$ cat src/rtl/mul2x2_pkg.sv
// Shared types and constants for the 2x2 multiplier accumulator.
// Imported by the product stage and the accumulator top.
package mul2x2_pkg;

  localparam int PROD_W = 4;
  localparam int OPER_W = 2;

  typedef enum logic [1:0] {
    ST_IDLE  = 2'd0,
    ST_ACCUM = 2'd1,
    ST_DONE  = 2'd2
  } state_t;

endpackage

$ cat src/rtl/mul2x2_prod.sv
// Gate-level 2x2 unsigned multiplier: {a,b} * {c,d}.
// Matches the upstream half-adder array bit for bit.
module mul2x2_prod
  import mul2x2_pkg::*;
(
  input  logic              a,
  input  logic              b,
  input  logic              c,
  input  logic              d,
  output logic [PROD_W-1:0] prod
);

  logic ad, bc, ac, bd;

  assign ad = a & d;
  assign bc = b & c;
  assign ac = a & c;
  assign bd = b & d;

  // Two half adders: column 1 then carry into column 2.
  assign prod[0] = bd;
  assign prod[1] = ad ^ bc;
  assign prod[2] = ac ^ (ad & bc);
  assign prod[3] = ac & ad & bc;

endmodule

$ cat src/rtl/mul2x2_accumulator.sv
// Sums N_TERMS 2x2 products into a saturating accumulator and
// presents the result on a held valid/ready output.
module mul2x2_accumulator
  import mul2x2_pkg::*;
#(
  parameter int N_TERMS = 8,
  parameter int ACC_W   = 8
) (
  input  logic             clk,
  input  logic             rst,
  input  logic             start,
  input  logic             a,
  input  logic             b,
  input  logic             c,
  input  logic             d,
  input  logic             in_valid,
  output logic             in_ready,
  output logic             busy,
  output logic [ACC_W-1:0] sum,
  output logic             sum_valid,
  input  logic             sum_ready,
  output logic             overflow
);

  localparam int CNT_W = $clog2(N_TERMS + 1);
  localparam logic [CNT_W-1:0] LAST = CNT_W'(N_TERMS - 1);

  state_t state, state_nx;

  logic [ACC_W-1:0]  acc;
  logic [ACC_W-1:0]  acc_nx;
  logic [ACC_W:0]    ext;
  logic [CNT_W-1:0]  count;
  logic [PROD_W-1:0] prod;
  logic              sat;
  logic              xfer;
  logic              last;

  mul2x2_prod u_prod (
    .a    (a),
    .b    (b),
    .c    (c),
    .d    (d),
    .prod (prod)
  );

  // One extra bit catches the carry that signals saturation.
  assign ext    = {1'b0, acc} + (ACC_W + 1)'(prod);
  assign sat    = ext[ACC_W];
  assign acc_nx = sat ? '1 : ext[ACC_W-1:0];
  assign xfer   = (state == ST_ACCUM) && in_valid;
  assign last   = (count == LAST);

  always_ff @(posedge clk) begin
    if (rst) state <= ST_IDLE;
    else     state <= state_nx;
  end

  always_comb begin
    state_nx  = state;
    in_ready  = 1'b0;
    busy      = 1'b0;
    sum_valid = 1'b0;
    unique case (state)
      ST_IDLE: begin
        if (start) state_nx = ST_ACCUM;
      end
      ST_ACCUM: begin
        in_ready = 1'b1;
        busy     = 1'b1;
        if (xfer && last) state_nx = ST_DONE;
      end
      ST_DONE: begin
        busy      = 1'b1;
        sum_valid = 1'b1;
        if (sum_ready) state_nx = ST_IDLE;
      end
      default: state_nx = ST_IDLE;
    endcase
  end

  always_ff @(posedge clk) begin
    if (rst) begin
      acc      <= '0;
      count    <= '0;
      sum      <= '0;
      overflow <= 1'b0;
    end else if (state == ST_IDLE && start) begin
      acc      <= '0;
      count    <= '0;
      overflow <= 1'b0;
    end else if (xfer) begin
      acc   <= acc_nx;
      count <= count + 1'b1;
      if (sat)  overflow <= 1'b1;
      if (last) sum      <= acc_nx;
    end
  end

endmodule

$ cat config.mk
export PLATFORM = asap7
export DESIGN_NAME = mul2x2_accumulator
export DESIGN_NICKNAME = d
export VERILOG_FILES = /design/src/rtl/mul2x2_pkg.sv /design/src/rtl/mul2x2_prod.sv /design/src/rtl/mul2x2_accumulator.sv
export SDC_FILE = /design/constraint.sdc
export NUM_CORES = 1
export LEC_CHECK = 0
export ABC_AREA = 1
export BUFFER_PORTS_ARGS = -buffer_cell BUFx2_ASAP7_75t_R
export CAP_MARGIN = 10
export CORE_ASPECT_RATIO = 0.75
export CORE_MARGIN = 1
export CORE_UTILIZATION = 50
export CORNER = BC
export CTS_CLUSTER_SIZE = 14
export DETAILED_ROUTE_END_ITERATION = 6
export GPL_ROUTABILITY_DRIVEN = 0
export PLACE_DENSITY_LB_ADDON = 0.15
export SKIP_LAST_GASP = 1
export SLEW_MARGIN = 20
export SYNTH_ARGS = -nofsm -noshare
export SYNTH_HDL_FRONTEND = slang
export SYNTH_HIERARCHICAL = 1
export SYNTH_MINIMUM_KEEP_SIZE = 0
export SYNTH_SLANG_ARGS = --single-unit
export TNS_END_PERCENT = 30
$ cat constraint.sdc
# times in ps, capacitances in fF
create_clock -name clk -period 280 [get_ports clk]
set_input_delay 14 -clock clk [delete_from_list [all_inputs] [get_ports clk]]
set_output_delay 14 -clock clk [all_outputs]
set_load 1 [all_outputs]
---- Word level (Yosys, flattened, before mapping) ----
Cells that the tools add are included.
word-level totals
  bits in read-only memories .............. 0
  memories kept ........................... 0
  bits in latches ......................... 0
  memory bits (writable) .................. 0
  output and inout port bits .............. 12
  logic and storage cells ................. 40
  flip-flop bits (word level) ............. 23
operators by class
  reduce and logical (&&, ||, !) cells .... 9
  $add $sub $neg .......................... 2
  bitwise logic cells ..................... 10
  shift operators ......................... 0
  muxes and demuxes ....................... 8
  equal/unequal tests ..................... 6
  magnitude comparators ................... 0
  divide/modulo/power cells ............... 0
  multiply operators ...................... 0
operators with widths
  kind                 number
  $add 8x4->9          1
  $mux 8               1
  $and 1x1->1          7
  $mux 2               3
  $pmux 2 s3           1
  $reduce_and 3->1     2
  $add 4x1->4 const B  1
  $eq 4x3->1 const B   1
  $ne 2x2->1 const B   2
  $reduce_or 2->1      2
  $logic_and 1x1->1    3
  $mux 1               3
  $eq 2x1->1 const B   1
  $eq 2x2->1 const B   1
  $logic_not 2->1      1
  $ne 2x1->1 const B   1
  $reduce_and 2->1     1
  $xor 1x1->1          2
  $not 1->1            1

---- Logic depth before layout (Yosys ltp) ----
Gate-level depths: netlist (run 1).
  depth after elaboration ................. 5
  gate-level depth with buffers ........... 11
  depth with buffers taken out ............ 11

---- Cells and area by module ----
Netlist (run 1), hierarchy kept.
modules (own cells, without submodules)
  module              cells each  area each (µm²)  instances
  mul2x2_accumulator  161         19.537           1
  mul2x2_prod         8           0.948            1

---- Worst setup path before layout (run 1) ----
OpenSTA, ideal clock, no wires.
  path type ............................... register -> register
  start ................................... register acc[0]
  end ..................................... register acc[6]
  setup time .............................. 15.0 ps
  stages on the path, launching flop included .. 11
  slack ................................... 66.6 ps
  arrival ................................. 198.4 ps
  required time ........................... 265.0 ps
  cells stage by stage .................... DFFHQNx1 -> INVx1 -> NAND2x1 -> FAx1 -> INVx1 -> NOR2x1 -> OAI21x1 -> NOR2x1 -> NAND2x1 -> OR2x4 -> AND2x2
between the ends
  longest elaborated chain between the ends .. 2
RTL lines
  what                      line                      source
  start: declaration        mul2x2_accumulator.sv:30  logic [ACC_W-1:0] acc;
  start signal: assignment  mul2x2_accumulator.sv:93  acc <= acc_nx;
  $add 8x4->9               mul2x2_accumulator.sv:48  assign ext = {1'b0, acc} + (ACC_W + 1)'(prod);
  $mux 8                    mul2x2_accumulator.sv:50  assign acc_nx = sat ? '1 : ext[ACC_W-1:0];
Every way passes these cells.
A chain may end at the register's enable or synchronous reset.

---- Final worst setup path (run 1) ----
Same ends and word-level chain as after synthesis.

==> summary.txt, run 1 <==
Run status
  • Status: finished clean

Setup path
  • Critical path peak fanout: 3
  • Reg-to-Reg End: acc[6]
  • WP data arrival: 256 ps
  • CP Launch Type: flip-flop
  • Slowest-stage cell, CP: DFFHQNx1
  • R2R setup slack: ~56 ps
  • Critical Path Max Stage Delay: around 44 ps
  • Reg2Reg Depth: 10
  • Crit path cell chain: INVx1 -> NAND2x1 -> FAx1 -> INVx1 -> NOR2x1 -> OAI21x1 -> NOR2x1 -> NAND2x1 -> OR2x4 -> AND2x2
  • Worst setup EP type: flip-flop
  • Worst Path Required: approximately 310 ps
  • Critical path class: flip-flop to flip-flop
  • R2R Path Start: acc[0]

Clocking
  • CTS tree: built
  • Clock Path Buffers: 2
  • Num CTS Buffers: 3
  • H-tree levels: 1
  • Hold_buf cts: 3
  • Clock-pin slew on the worst setup and hold paths: around 30 ps
  • Clock Tree Root: BUFx2
  • Clk sink count: 23
  • Clock Latency Late Sink: 36 ps
  • Total setup buffers inserted after CTS: 0
  • Post-CTS Resized: 0

Timing
  • Clk_skew: ~3.6 ps
  • Fin crit period: 224.3 ps
  • Hold Fails Final Rpt: 0
  • Worst-margin pin slew: 63.51 ps
  • Max Clk Rate: 4.458 GHz
  • Slew HR: 80.15%
  • Setup Viol. Count Final: 0
  • RSZ-0062 raised after global routing: no
  • Max-slew violations: 0
  • Total negative slack: 0 ps
  • Period utilization: between 80% and 90%
  • Hold Slack: 2.809 ps
  • Setup WS post-layout: 55.71 ps

Floorplanning
  • I/O pin total: 21
  • Die H: 7.543 microns
  • Core ar.: 39.66 sq um
  • Row count: 20
  • Die W: 9.390 microns
  • Die area: between 70 and 80 sq um
  • Initial Util: 51.65%

Job
  • Maxcap violations: 0

Finish
  • Fillers: 234
  • Ant. Diodes: 0
  • Area of the multi-input gates: roughly 12 sq um
  • Final Cell Area: 23.47 sq um
  • Area growth from synthesis to layout: 14.59%
  • Final core utilization: between 50 and 60%
  • Proportion of layout cells with a drive suffix above 1: between 20% and 30%
  • Post-route insts no fill: 235
  • Nets: 206
  • Reg area: 6.707 sq um

Logic synthesis
  • Synth top area share: around 33%
  • Post-synth top flop: DFFHQNx1
  • Most frequent cells after synthesis: INVx1, NAND2x1, DFFHQNx1
  • Synthesized area: 20.49 sq um
  • Ys Warns: 33
  • Synth Instances: 169
  • Register area share after synthesis: 32.74%
  • Syn avg cell area: roughly 0.12 sq um
  • Most common cell in the netlist: INVx1
  • Area leader, netlist: DFFHQNx1
  • FF+latch count, synth: 23
  • Ranking of synthesized cells by area: DFFHQNx1, AOI21x1, NAND2x1
  • Post-Syn Nets: 179
  • Async S/R FF share, synth: 0%
  • Post-synth cell types: 28

Pwr
  • PwrDens: between 10000 and 15000 mW/mm^2
  • Tot Pwr: 0.2466 mW
  • Peak supply drop: 4248 uV
  • Static Leak: 14.82 nW

Min path
  • Hold Path Depth: 4
  • WHS Endpoint: state[1]
  • Min-delay worst type: input pin to flip-flop
  • HP Start: sum_ready

Global routing
  • Vias in the first global route: 1359
  • M2 Use GR: ~13%
  • GRT overflow: 0
  • Grt M4 use: 2.962%
  • Wire length of the first global-routing pass: 566 microns
  • GR Util M3: between 10% and 20%
  • Total global-route track usage: 6.057%
  • GR peak layer: M2
  • Largest net degree at the start of global routing: 14

Route
  • DR iter-0 viols: 7
  • Wire per inst: 1.366 microns
  • First drt pass iteration count: 2
  • Routed Wire Length: 321 microns
  • Vias per inst: 5.723
  • Antenna Nets Post-Route: 0
  • Total number of vias: between 1000 and 1500
  • # DRC: 0

Place
  • DP HPWL: 268.6 microns
  • DP Area: 22.80 sq um
  • Buffers added on ports: 20
  • Setup slack at placement: 40.98 ps
  • Placed Cells: 228
## registers in the layout, indices dropped and copies added, names as in the netlist
signal	count
acc	8
overflow	1
sum	8
count	4
state	2
## final cells by class
type | count | area share (%)
timing repair buffer | 25 | 7.888
clock buffer | 4 | 1.925
sequential | 23 | 28.57
tap | 40 | 4.969
multi-input combinational | 110 | 50.12
inverter | 33 | 6.522
## where the power goes
group	leakage [nW]	internal (mW)	switching [mW]
logic	10.7	0.0163	0.0239
clock network	0.359	0.0389	0.0391
registers	3.78	0.126	0.00263
## critical path: cells and delay by family, from the launching register on
family	cells	cell delay [ps]
AND/OR/NAND/NOR	6	109
adder cells (fa/ha/maj)	1	19
buffers and inverters	2	29
AO/OA/AOI/OAI	1	17
flip-flops	1	44
## metal layers
layer  wire, microns  up-vias
M1                 -      573
M2               135      721
M3               151       38
M4                24       13
M5                11        0
M6                 0        0
M7                 0        -
## cells in the final DEF (no fill, tap or decap), types with 2 or more instances in the layout
cell	synthesis	layout
AND2x2	4	4
BUFx3	0	2
NOR2x1	15	15
OAI21x1	12	12
NOR2x2	2	2
BUFx2	1	26
NAND2x1	24	24
NAND2x2	3	3
INVx1	30	30
OR2x4	2	2
XOR2x2	4	4
AND3x1	5	5
AO21x1	6	6
AOI21x1	21	21
DFFHQNx1	23	23
OA21x2	4	4
## cells by family after synthesis
group                      Yosys count  share of synthesized area [%]
DFF                                 23                          32.74
buffers and inverters               36                          9.822
AOI/OAI and AO/OA                   44                          24.06
and+or+nand+nor                     60                          28.40
xor gates and xnor gates             5                          3.986
adders and majority gates            1                         0.9964
## worst max path at each step
stage | slack (ps) | start | end | cells after the start
after detailed placement | 41 | b | acc[6] | 12
after global placement | 50 | b | acc[6] | 12
after global routing | 46 | acc[0] | acc[6] | 10
after floorplan | 67 | acc[0] | acc[6] | 10
after CTS | 54 | acc[0] | acc[6] | 10
final | 56 | acc[0] | acc[6] | 10
No activity file was read; power rests on OpenSTA's default activity.
==> run 2, diff against run 1 <==
- clock period: 280 -> 185 ps (I/O delays scaled with it)
==> run 2 against run 1 <==
- sequential share of layout area shrank 2.6 points
- utilization grew 5.8 points
- fmax grew 16%
- the flow now finishes with violations (negative setup slack)
- wire length grew 10%
- combinational power grew 87%
- critical path type unchanged
- largest cell class unchanged
- highest routed layer unchanged
- die area is the same
==> summary.txt, run 2 (synthesis gave the netlist of run 1 again) <==
Floorplanning
  • Die H: 7.543 microns (unchanged)
  • Die W: 9.390 microns (unchanged)
  • Initial Util: 51.65% (unchanged)
  • Die area: 70.83 sq um (unchanged)
  • I/O pin total: 21 (unchanged)
  • Row count: 20 (unchanged)
  • Core ar.: 39.66 sq um (unchanged)

Pwr
  • PwrDens: 13780 mW/mm^2 (+31%)
  • Sequential Power Share: 54.6% (+2.5 points)
  • Logic gate share of total power: 21.1% (+4.8 points)
  • P_sw: 0.1012 mW (+54%)
  • Internal: 0.2543 mW (+41%)
  • Sw Ratio: 28.46% (+1.9 points)
  • Static Leak: 17.66 nW (+19%)
  • Clock network power share: 24.3% (-7.3 points)
  • Peak supply drop: 3483 uV (-18%)

Finish
  • Biggest regs: acc x8, sum x8, count x4
  • Ant. Diodes: 0 (unchanged)
  • Final Cell Area: 25.79 sq um (+9.9%)
  • Commonest non-fill, non-tap cell in the layout: INVx1
  • Nets: 231 (+12%)
  • Fillers: 217 (-7.3%)
  • Most frequent cells in the layout: INVx1, BUFx2, BUFx3
  • Area of the multi-input gates: 12.00 sq um (+2.0%)
  • Proportion of layout cells with a drive suffix above 1: 36.82% (+9.6 points)
  • Reg area: 6.707 sq um (unchanged)
  • Area growth from synthesis to layout: 25.91%
  • Final core utilization: 65.04% (+5.8 points)

Min path
  • Hold Path Depth: 4 (unchanged)
  • WHS Endpoint: state[0]
  • Min-delay worst type: input pin to flip-flop
  • HP Start: start

Run status
  • Failing checks: negative setup slack
  • Status: finished with violations

Timing
  • Max Clk Rate: 5.186 GHz (+16%)
  • Worst-margin pin slew: 54.01 ps (-9.507 ps)
  • Max-slew violations: 0 (unchanged)
  • Hold Fails Final Rpt: 0 (unchanged)
  • Total negative slack: -34.09 ps (-34.09 ps)
  • Setup Viol. Count Final: 12 (+12)
  • Fin crit period: 192.8 ps (-31.47 ps)
  • Period utilization: 104.2% (+24 points)
  • RSZ-0062 raised after global routing: yes
  • Slew HR: 83.12% (+3.0 points)
  • Setup WS post-layout: -7.819 ps (-63.53 ps)
  • Clk_skew: 3.570 ps (-0.05822 ps)

Clocking
  • H-tree levels: 1 (unchanged)
  • Num CTS Buffers: 3 (unchanged)
  • Clock-pin slew on the worst setup and hold paths: 29 ps (about the same)
  • CTS tree: built
  • Clk sink count: 23 (unchanged)
  • Clock Latency Late Sink: 36 ps (about the same)
  • Clock Path Buffers: 2 (unchanged)
  • Clock Tree Root: BUFx2

Global routing
  • Total global-route track usage: 6.439% (+0.38 points)
  • Wire length of the first global-routing pass: 593 microns (+4.8%)
  • Grt M4 use: 2.323% (-0.64 points)
  • GRT overflow: 0 (unchanged)
  • Vias in the first global route: 1438 (+5.8%)
  • GR Util M3: 12.73% (+0.98 points)
  • Largest net degree at the start of global routing: 13 (-1)
  • GR peak layer: M2
  • M2 Use GR: 14.49% (+1.0 points)

Setup path
  • Reg2Reg Depth: 11 (+1)
  • Top delay family on crit path: buffers and inverters
  • Crit path cell chain: INVx2 -> NAND2x2 -> FAx1 -> INVx1 -> NOR2x1 -> OAI21x1 -> NOR2x1 -> NAND2x1 -> BUFx3 -> BUFx3 -> AOI21x1
  • R2R Path Start: acc[0]
  • WP buf/inv: 4 (+2)
  • Worst setup EP type: flip-flop
  • Critical path class: flip-flop to flip-flop
  • Slowest-stage cell, CP: DFFHQNx1
  • Worst Path Required: 212 ps (-99 ps)
  • CP Launch Type: flip-flop
  • Critical Path Max Stage Delay: 45 ps (about the same)
  • Critical path peak fanout: 3 (unchanged)
  • R2R setup slack: -8 ps (-64 ps)
  • WP data arrival: 220 ps (-36 ps)
  • Reg-to-Reg End: sum[7]

Route
  • # DRC: 0 (unchanged)
  • DR iter-0 viols: 0 (-7)
  • Antenna Nets Post-Route: 0 (unchanged)
  • First drt pass iteration count: 1 (-1)
  • Total number of vias: 1504 (+12%)
  • Vias per inst: 5.785 (+1.1%)
  • Wire per inst: 1.358 microns (-0.61%)
  • Routed Wire Length: 353 microns (+10%)

Job
  • Maxcap violations: 0 (unchanged)

Place
  • DP HPWL: 292.8 microns (+9.0%)
  • Buffers added on ports: 20 (unchanged)
  • DP Area: 25.15 sq um (+10%)
-- run 2: power by group through the flow --
stage / Clock, mW / Sequential [mW] / Combinational [mW]
finish: 0.0863 / 0.194 / 0.0750
global route: 0.0910 / 0.194 / 0.0779
CTS: 0.0866 / 0.194 / 0.0747
detailed placement: 0 / 0.202 / 0.0724
global placement: 0 / 0.202 / 0.0713
floorplan: 0 / 0.202 / 0.0487
-- run 2: per-layer routing --
metal  up-vias  part of all wire (%)  wire, microns
M1         622                     -              -
M2         807                    42            147
M3          62                    48            168
M4          13                   7.4             26
M5           0                   3.1             11
M6           0                     0              0
M7           -                     0              0
-- run 2: worst max-delay path by stage --
stage | startpoint | endpoint | slack [ps] | cells after the start
after floorplan | acc[0] | acc[6] | -22 | 10
after global placement | b | sum[6] | -15 | 13
after detailed placement | d | sum[6] | -20 | 13
after CTS | acc[0] | sum[7] | -7 | 11
after global routing | acc[0] | sum[7] | -15 | 11
final | acc[0] | sum[7] | -8 | 11
-- run 2: metrics by stage --
stage	power [mW]	setup slack [ps]	hold slack (ps)	cells
floorplan	0.2503	-22.45	3.984	169
global placement	0.2730	-14.70	19.29	252
detailed placement	0.2741	-20.33	19.62	252
CTS	0.3555	-7.427	1.141	260
global route	0.3634	-15.00	0.9355	260
finish	0.3555	-7.819	1.146	260
-- run 2: tightest hold or removal path: stages --
cell and delay, ps:
BUFx2 11, NAND2x1 11, AOI21x1 8, BUFx2 12
-- run 2: final cells by class --
type	count	area share [%]
multi-input combinational	110	46.52
sequential	23	26.00
timing repair buffer	50	15.83
inverter	33	5.992
tap	40	4.522
clock buffer	4	1.131
-- run 2: timing repair --
action                                  CTS  global route
cloned                                    0             0
endpoints found under the setup margin    5            18
hold buffers                              4             0
setup buffers                             0             0
hold endpoints to repair                 10             0
resized for setup                         0             1
pin swaps                                 4             0
==> run 3, diff against run 2 <==
- CELL_PAD_IN_SITES_DETAIL_PLACEMENT: default -> 0
- CELL_PAD_IN_SITES_GLOBAL_PLACEMENT: default -> 2
- CORE_UTILIZATION: 50 -> 33
- RECOVER_POWER: default -> 50
==> run 3 against run 2 <==
- the run still ends with negative setup slack unresolved
- wire length rose by 3.7%
- sequential cell count unchanged
- first-iteration DRC count up 19
- register-to-register slack hardly changed
- utilization shrank 20 points
- final cell count up 4.6%
- critical endpoint is now sum[6]
==> summary.txt, run 3 (synthesis gave the netlist of run 1 again) <==
Run status
  • Status: finished with violations
  • Failing checks: negative setup slack

Global routing
  • Largest net degree at the start of global routing: 19 (+6)
  • GR Util M3: 8.586% (-4.1 points)
  • Total global-route track usage: 4.995% (-1.4 points)
  • Grt M4 use: 1.689% (-0.63 points)
  • M2 Use GR: 12.25% (-2.2 points)
  • Vias in the first global route: 1396 (-2.9%)
  • GR peak layer: M2
  • GRT overflow: 0 (unchanged)
  • Wire length of the first global-routing pass: 630 microns (+6.2%)

Timing
  • Total negative slack: -36.44 ps (-2.351 ps)
  • Max-slew violations: 0 (unchanged)
  • Max Clk Rate: 5.161 GHz (-0.49%)
  • Setup Viol. Count Final: 9 (-3)
  • Clk_skew: 3.670 ps (+0.1003 ps)
  • Fin crit period: 193.8 ps (+0.9521 ps)
  • Worst-margin pin slew: 38.58 ps (-15.43 ps)
  • Setup WS post-layout: -8.772 ps (-0.9521 ps)
  • Slew HR: 87.94% (+4.8 points)
  • Hold Fails Final Rpt: 0 (unchanged)
  • RSZ-0062 raised after global routing: yes
  • Period utilization: 104.7% (+0.51 points)

Setup path
  • Reg-to-Reg End: sum[6]
  • WP data arrival: 221 ps (about the same)
  • Critical path class: flip-flop to flip-flop
  • Critical path peak fanout: 3 (unchanged)
  • CP Launch Type: flip-flop
  • Worst Path Required: 212 ps (about the same)
  • R2R Path Start: acc[0]
  • R2R setup slack: -9 ps (about the same)
  • Reg2Reg Depth: 11 (unchanged)
  • Worst setup EP type: flip-flop

Clocking
  • Clock Tree Root: BUFx2
  • Clk sink count: 23 (unchanged)
  • Num CTS Buffers: 3 (unchanged)
  • Clock Path Buffers: 2 (unchanged)
  • Clock-pin slew on the worst setup and hold paths: 30 ps (about the same)
  • CTS tree: built
  • Clock Latency Late Sink: 36 ps (about the same)
  • H-tree levels: 1 (unchanged)

Finish
  • Area growth from synthesis to layout: 28.97%
  • Ant. Diodes: 0 (unchanged)
  • Most frequent cells in the layout: INVx1, BUFx2, BUFx3
  • Final Cell Area: 26.42 sq um (+2.4%)
  • Proportion of layout cells with a drive suffix above 1: 37.95% (+1.1 points)
  • Nets: 235 (+1.7%)
  • Biggest regs: acc x8, sum x8, count x4

Route
  • Routed Wire Length: 366 microns (+3.7%)
  • Vias per inst: 5.430 (-6.1%)
  • DR iter-0 viols: 19 (+19)
  • Antenna Nets Post-Route: 0 (unchanged)
  • First drt pass iteration count: 4 (+3)
  • Wire per inst: 1.346 microns (-0.89%)
  • Total number of vias: 1477 (-1.8%)
  • # DRC: 0 (unchanged)

Floorplanning
  • Die H: 8.823 microns (+17%)
  • Initial Util: 35.05% (-17 points)
  • Die area: 97.91 sq um (+38%)
  • Row count: 24 (+20%)
  • Core ar.: 58.44 sq um (+47%)
  • Die W: 11.10 microns (+18%)
  • I/O pin total: 21 (unchanged)

Min path
  • Min-delay worst type: input pin to flip-flop
  • HP Start: rst
  • WHS Endpoint: state[0]
  • Hold Path Depth: 4 (unchanged)

Job
  • Maxcap violations: 0 (unchanged)

Pwr
  • Peak supply drop: 4046 uV (+16%)
  • Static Leak: 18.05 nW (+2.3%)
  • PwrDens: 13580 mW/mm^2 (-1.5%)

Place
  • Buffers added on ports: 20 (unchanged)
  • DP HPWL: 307.4 microns (+5.0%)
  • Setup slack at placement: -20.16 ps (+0.1768 ps)
  • DP Area: 25.44 sq um (+1.2%)
-- run 3: how the worst max path moves through the flow --
stage,from,end,slack (ps),cells past startpoint
after floorplan,acc[0],acc[6],-22,10
after global placement,b,sum[6],-17,13
after detailed placement,b,sum[6],-20,13
after CTS,acc[0],sum[6],-9,11
after global routing,acc[0],sum[6],-19,11
final,acc[0],sum[6],-9,11
-- run 3: stage by stage --
stage | util (%) | power, mW | cells | hold slack, ps
floorplan | - | 0.2503 | 169 | 3.984
global placement | 43.54 | 0.2749 | 260 | 19.40
detailed placement | 43.54 | 0.2753 | 260 | 19.51
CTS | 44.96 | 0.3592 | 271 | 0.5645
global route | 45.21 | 0.3685 | 272 | 0.1038
finish | 45.21 | 0.3588 | 272 | 1.382
-- run 3: critical path, cell delays in order, from the launching register on --
cell,delay [ps]
DFFHQNx1,46
INVx2,10
NAND2x2,11
FAx1,13
INVx1,14
NOR2x1,10
OAI21x1,16
NOR2x1,14
NAND2x1,13
BUFx3,16
OAI21x1,8
AOI21x1,9
-- run 3: power by group --
part / internal [mW] / switching (mW) / leakage (nW)
combinational: 0.0366 / 0.0399 / 14.1
clock: 0.0291 / 0.0587 / 0.174
sequential: 0.190 / 0.00413 / 3.78
total: 0.256 / 0.103 / 18.1
-- run 3: repair_timing --
action                                 CTS  global route
endpoints found under the hold margin   10             0
gates cloned                             0             0
pin swaps                                4             1
hold buffers                             5             0
gates resized for setup                  0             1
setup endpoints to repair                9            17
setup buffers                            2             1
-- run 3: metal layers --
metal  up-vias  wire (microns)
M5           0              20
M3          42             160
M2         787             168
M1         631               -
M4          17              16
M6           0               0
M7           -               0
-- run 3: final cells by class --
cell class,count,area [sq um]
fillers,326,32.02
multi-input cells,110,12.00
flip-flops and latches,23,6.707
repair buffers,54,4.476
inverters,33,1.545
well taps,48,1.400
clock buffers,4,0.2916
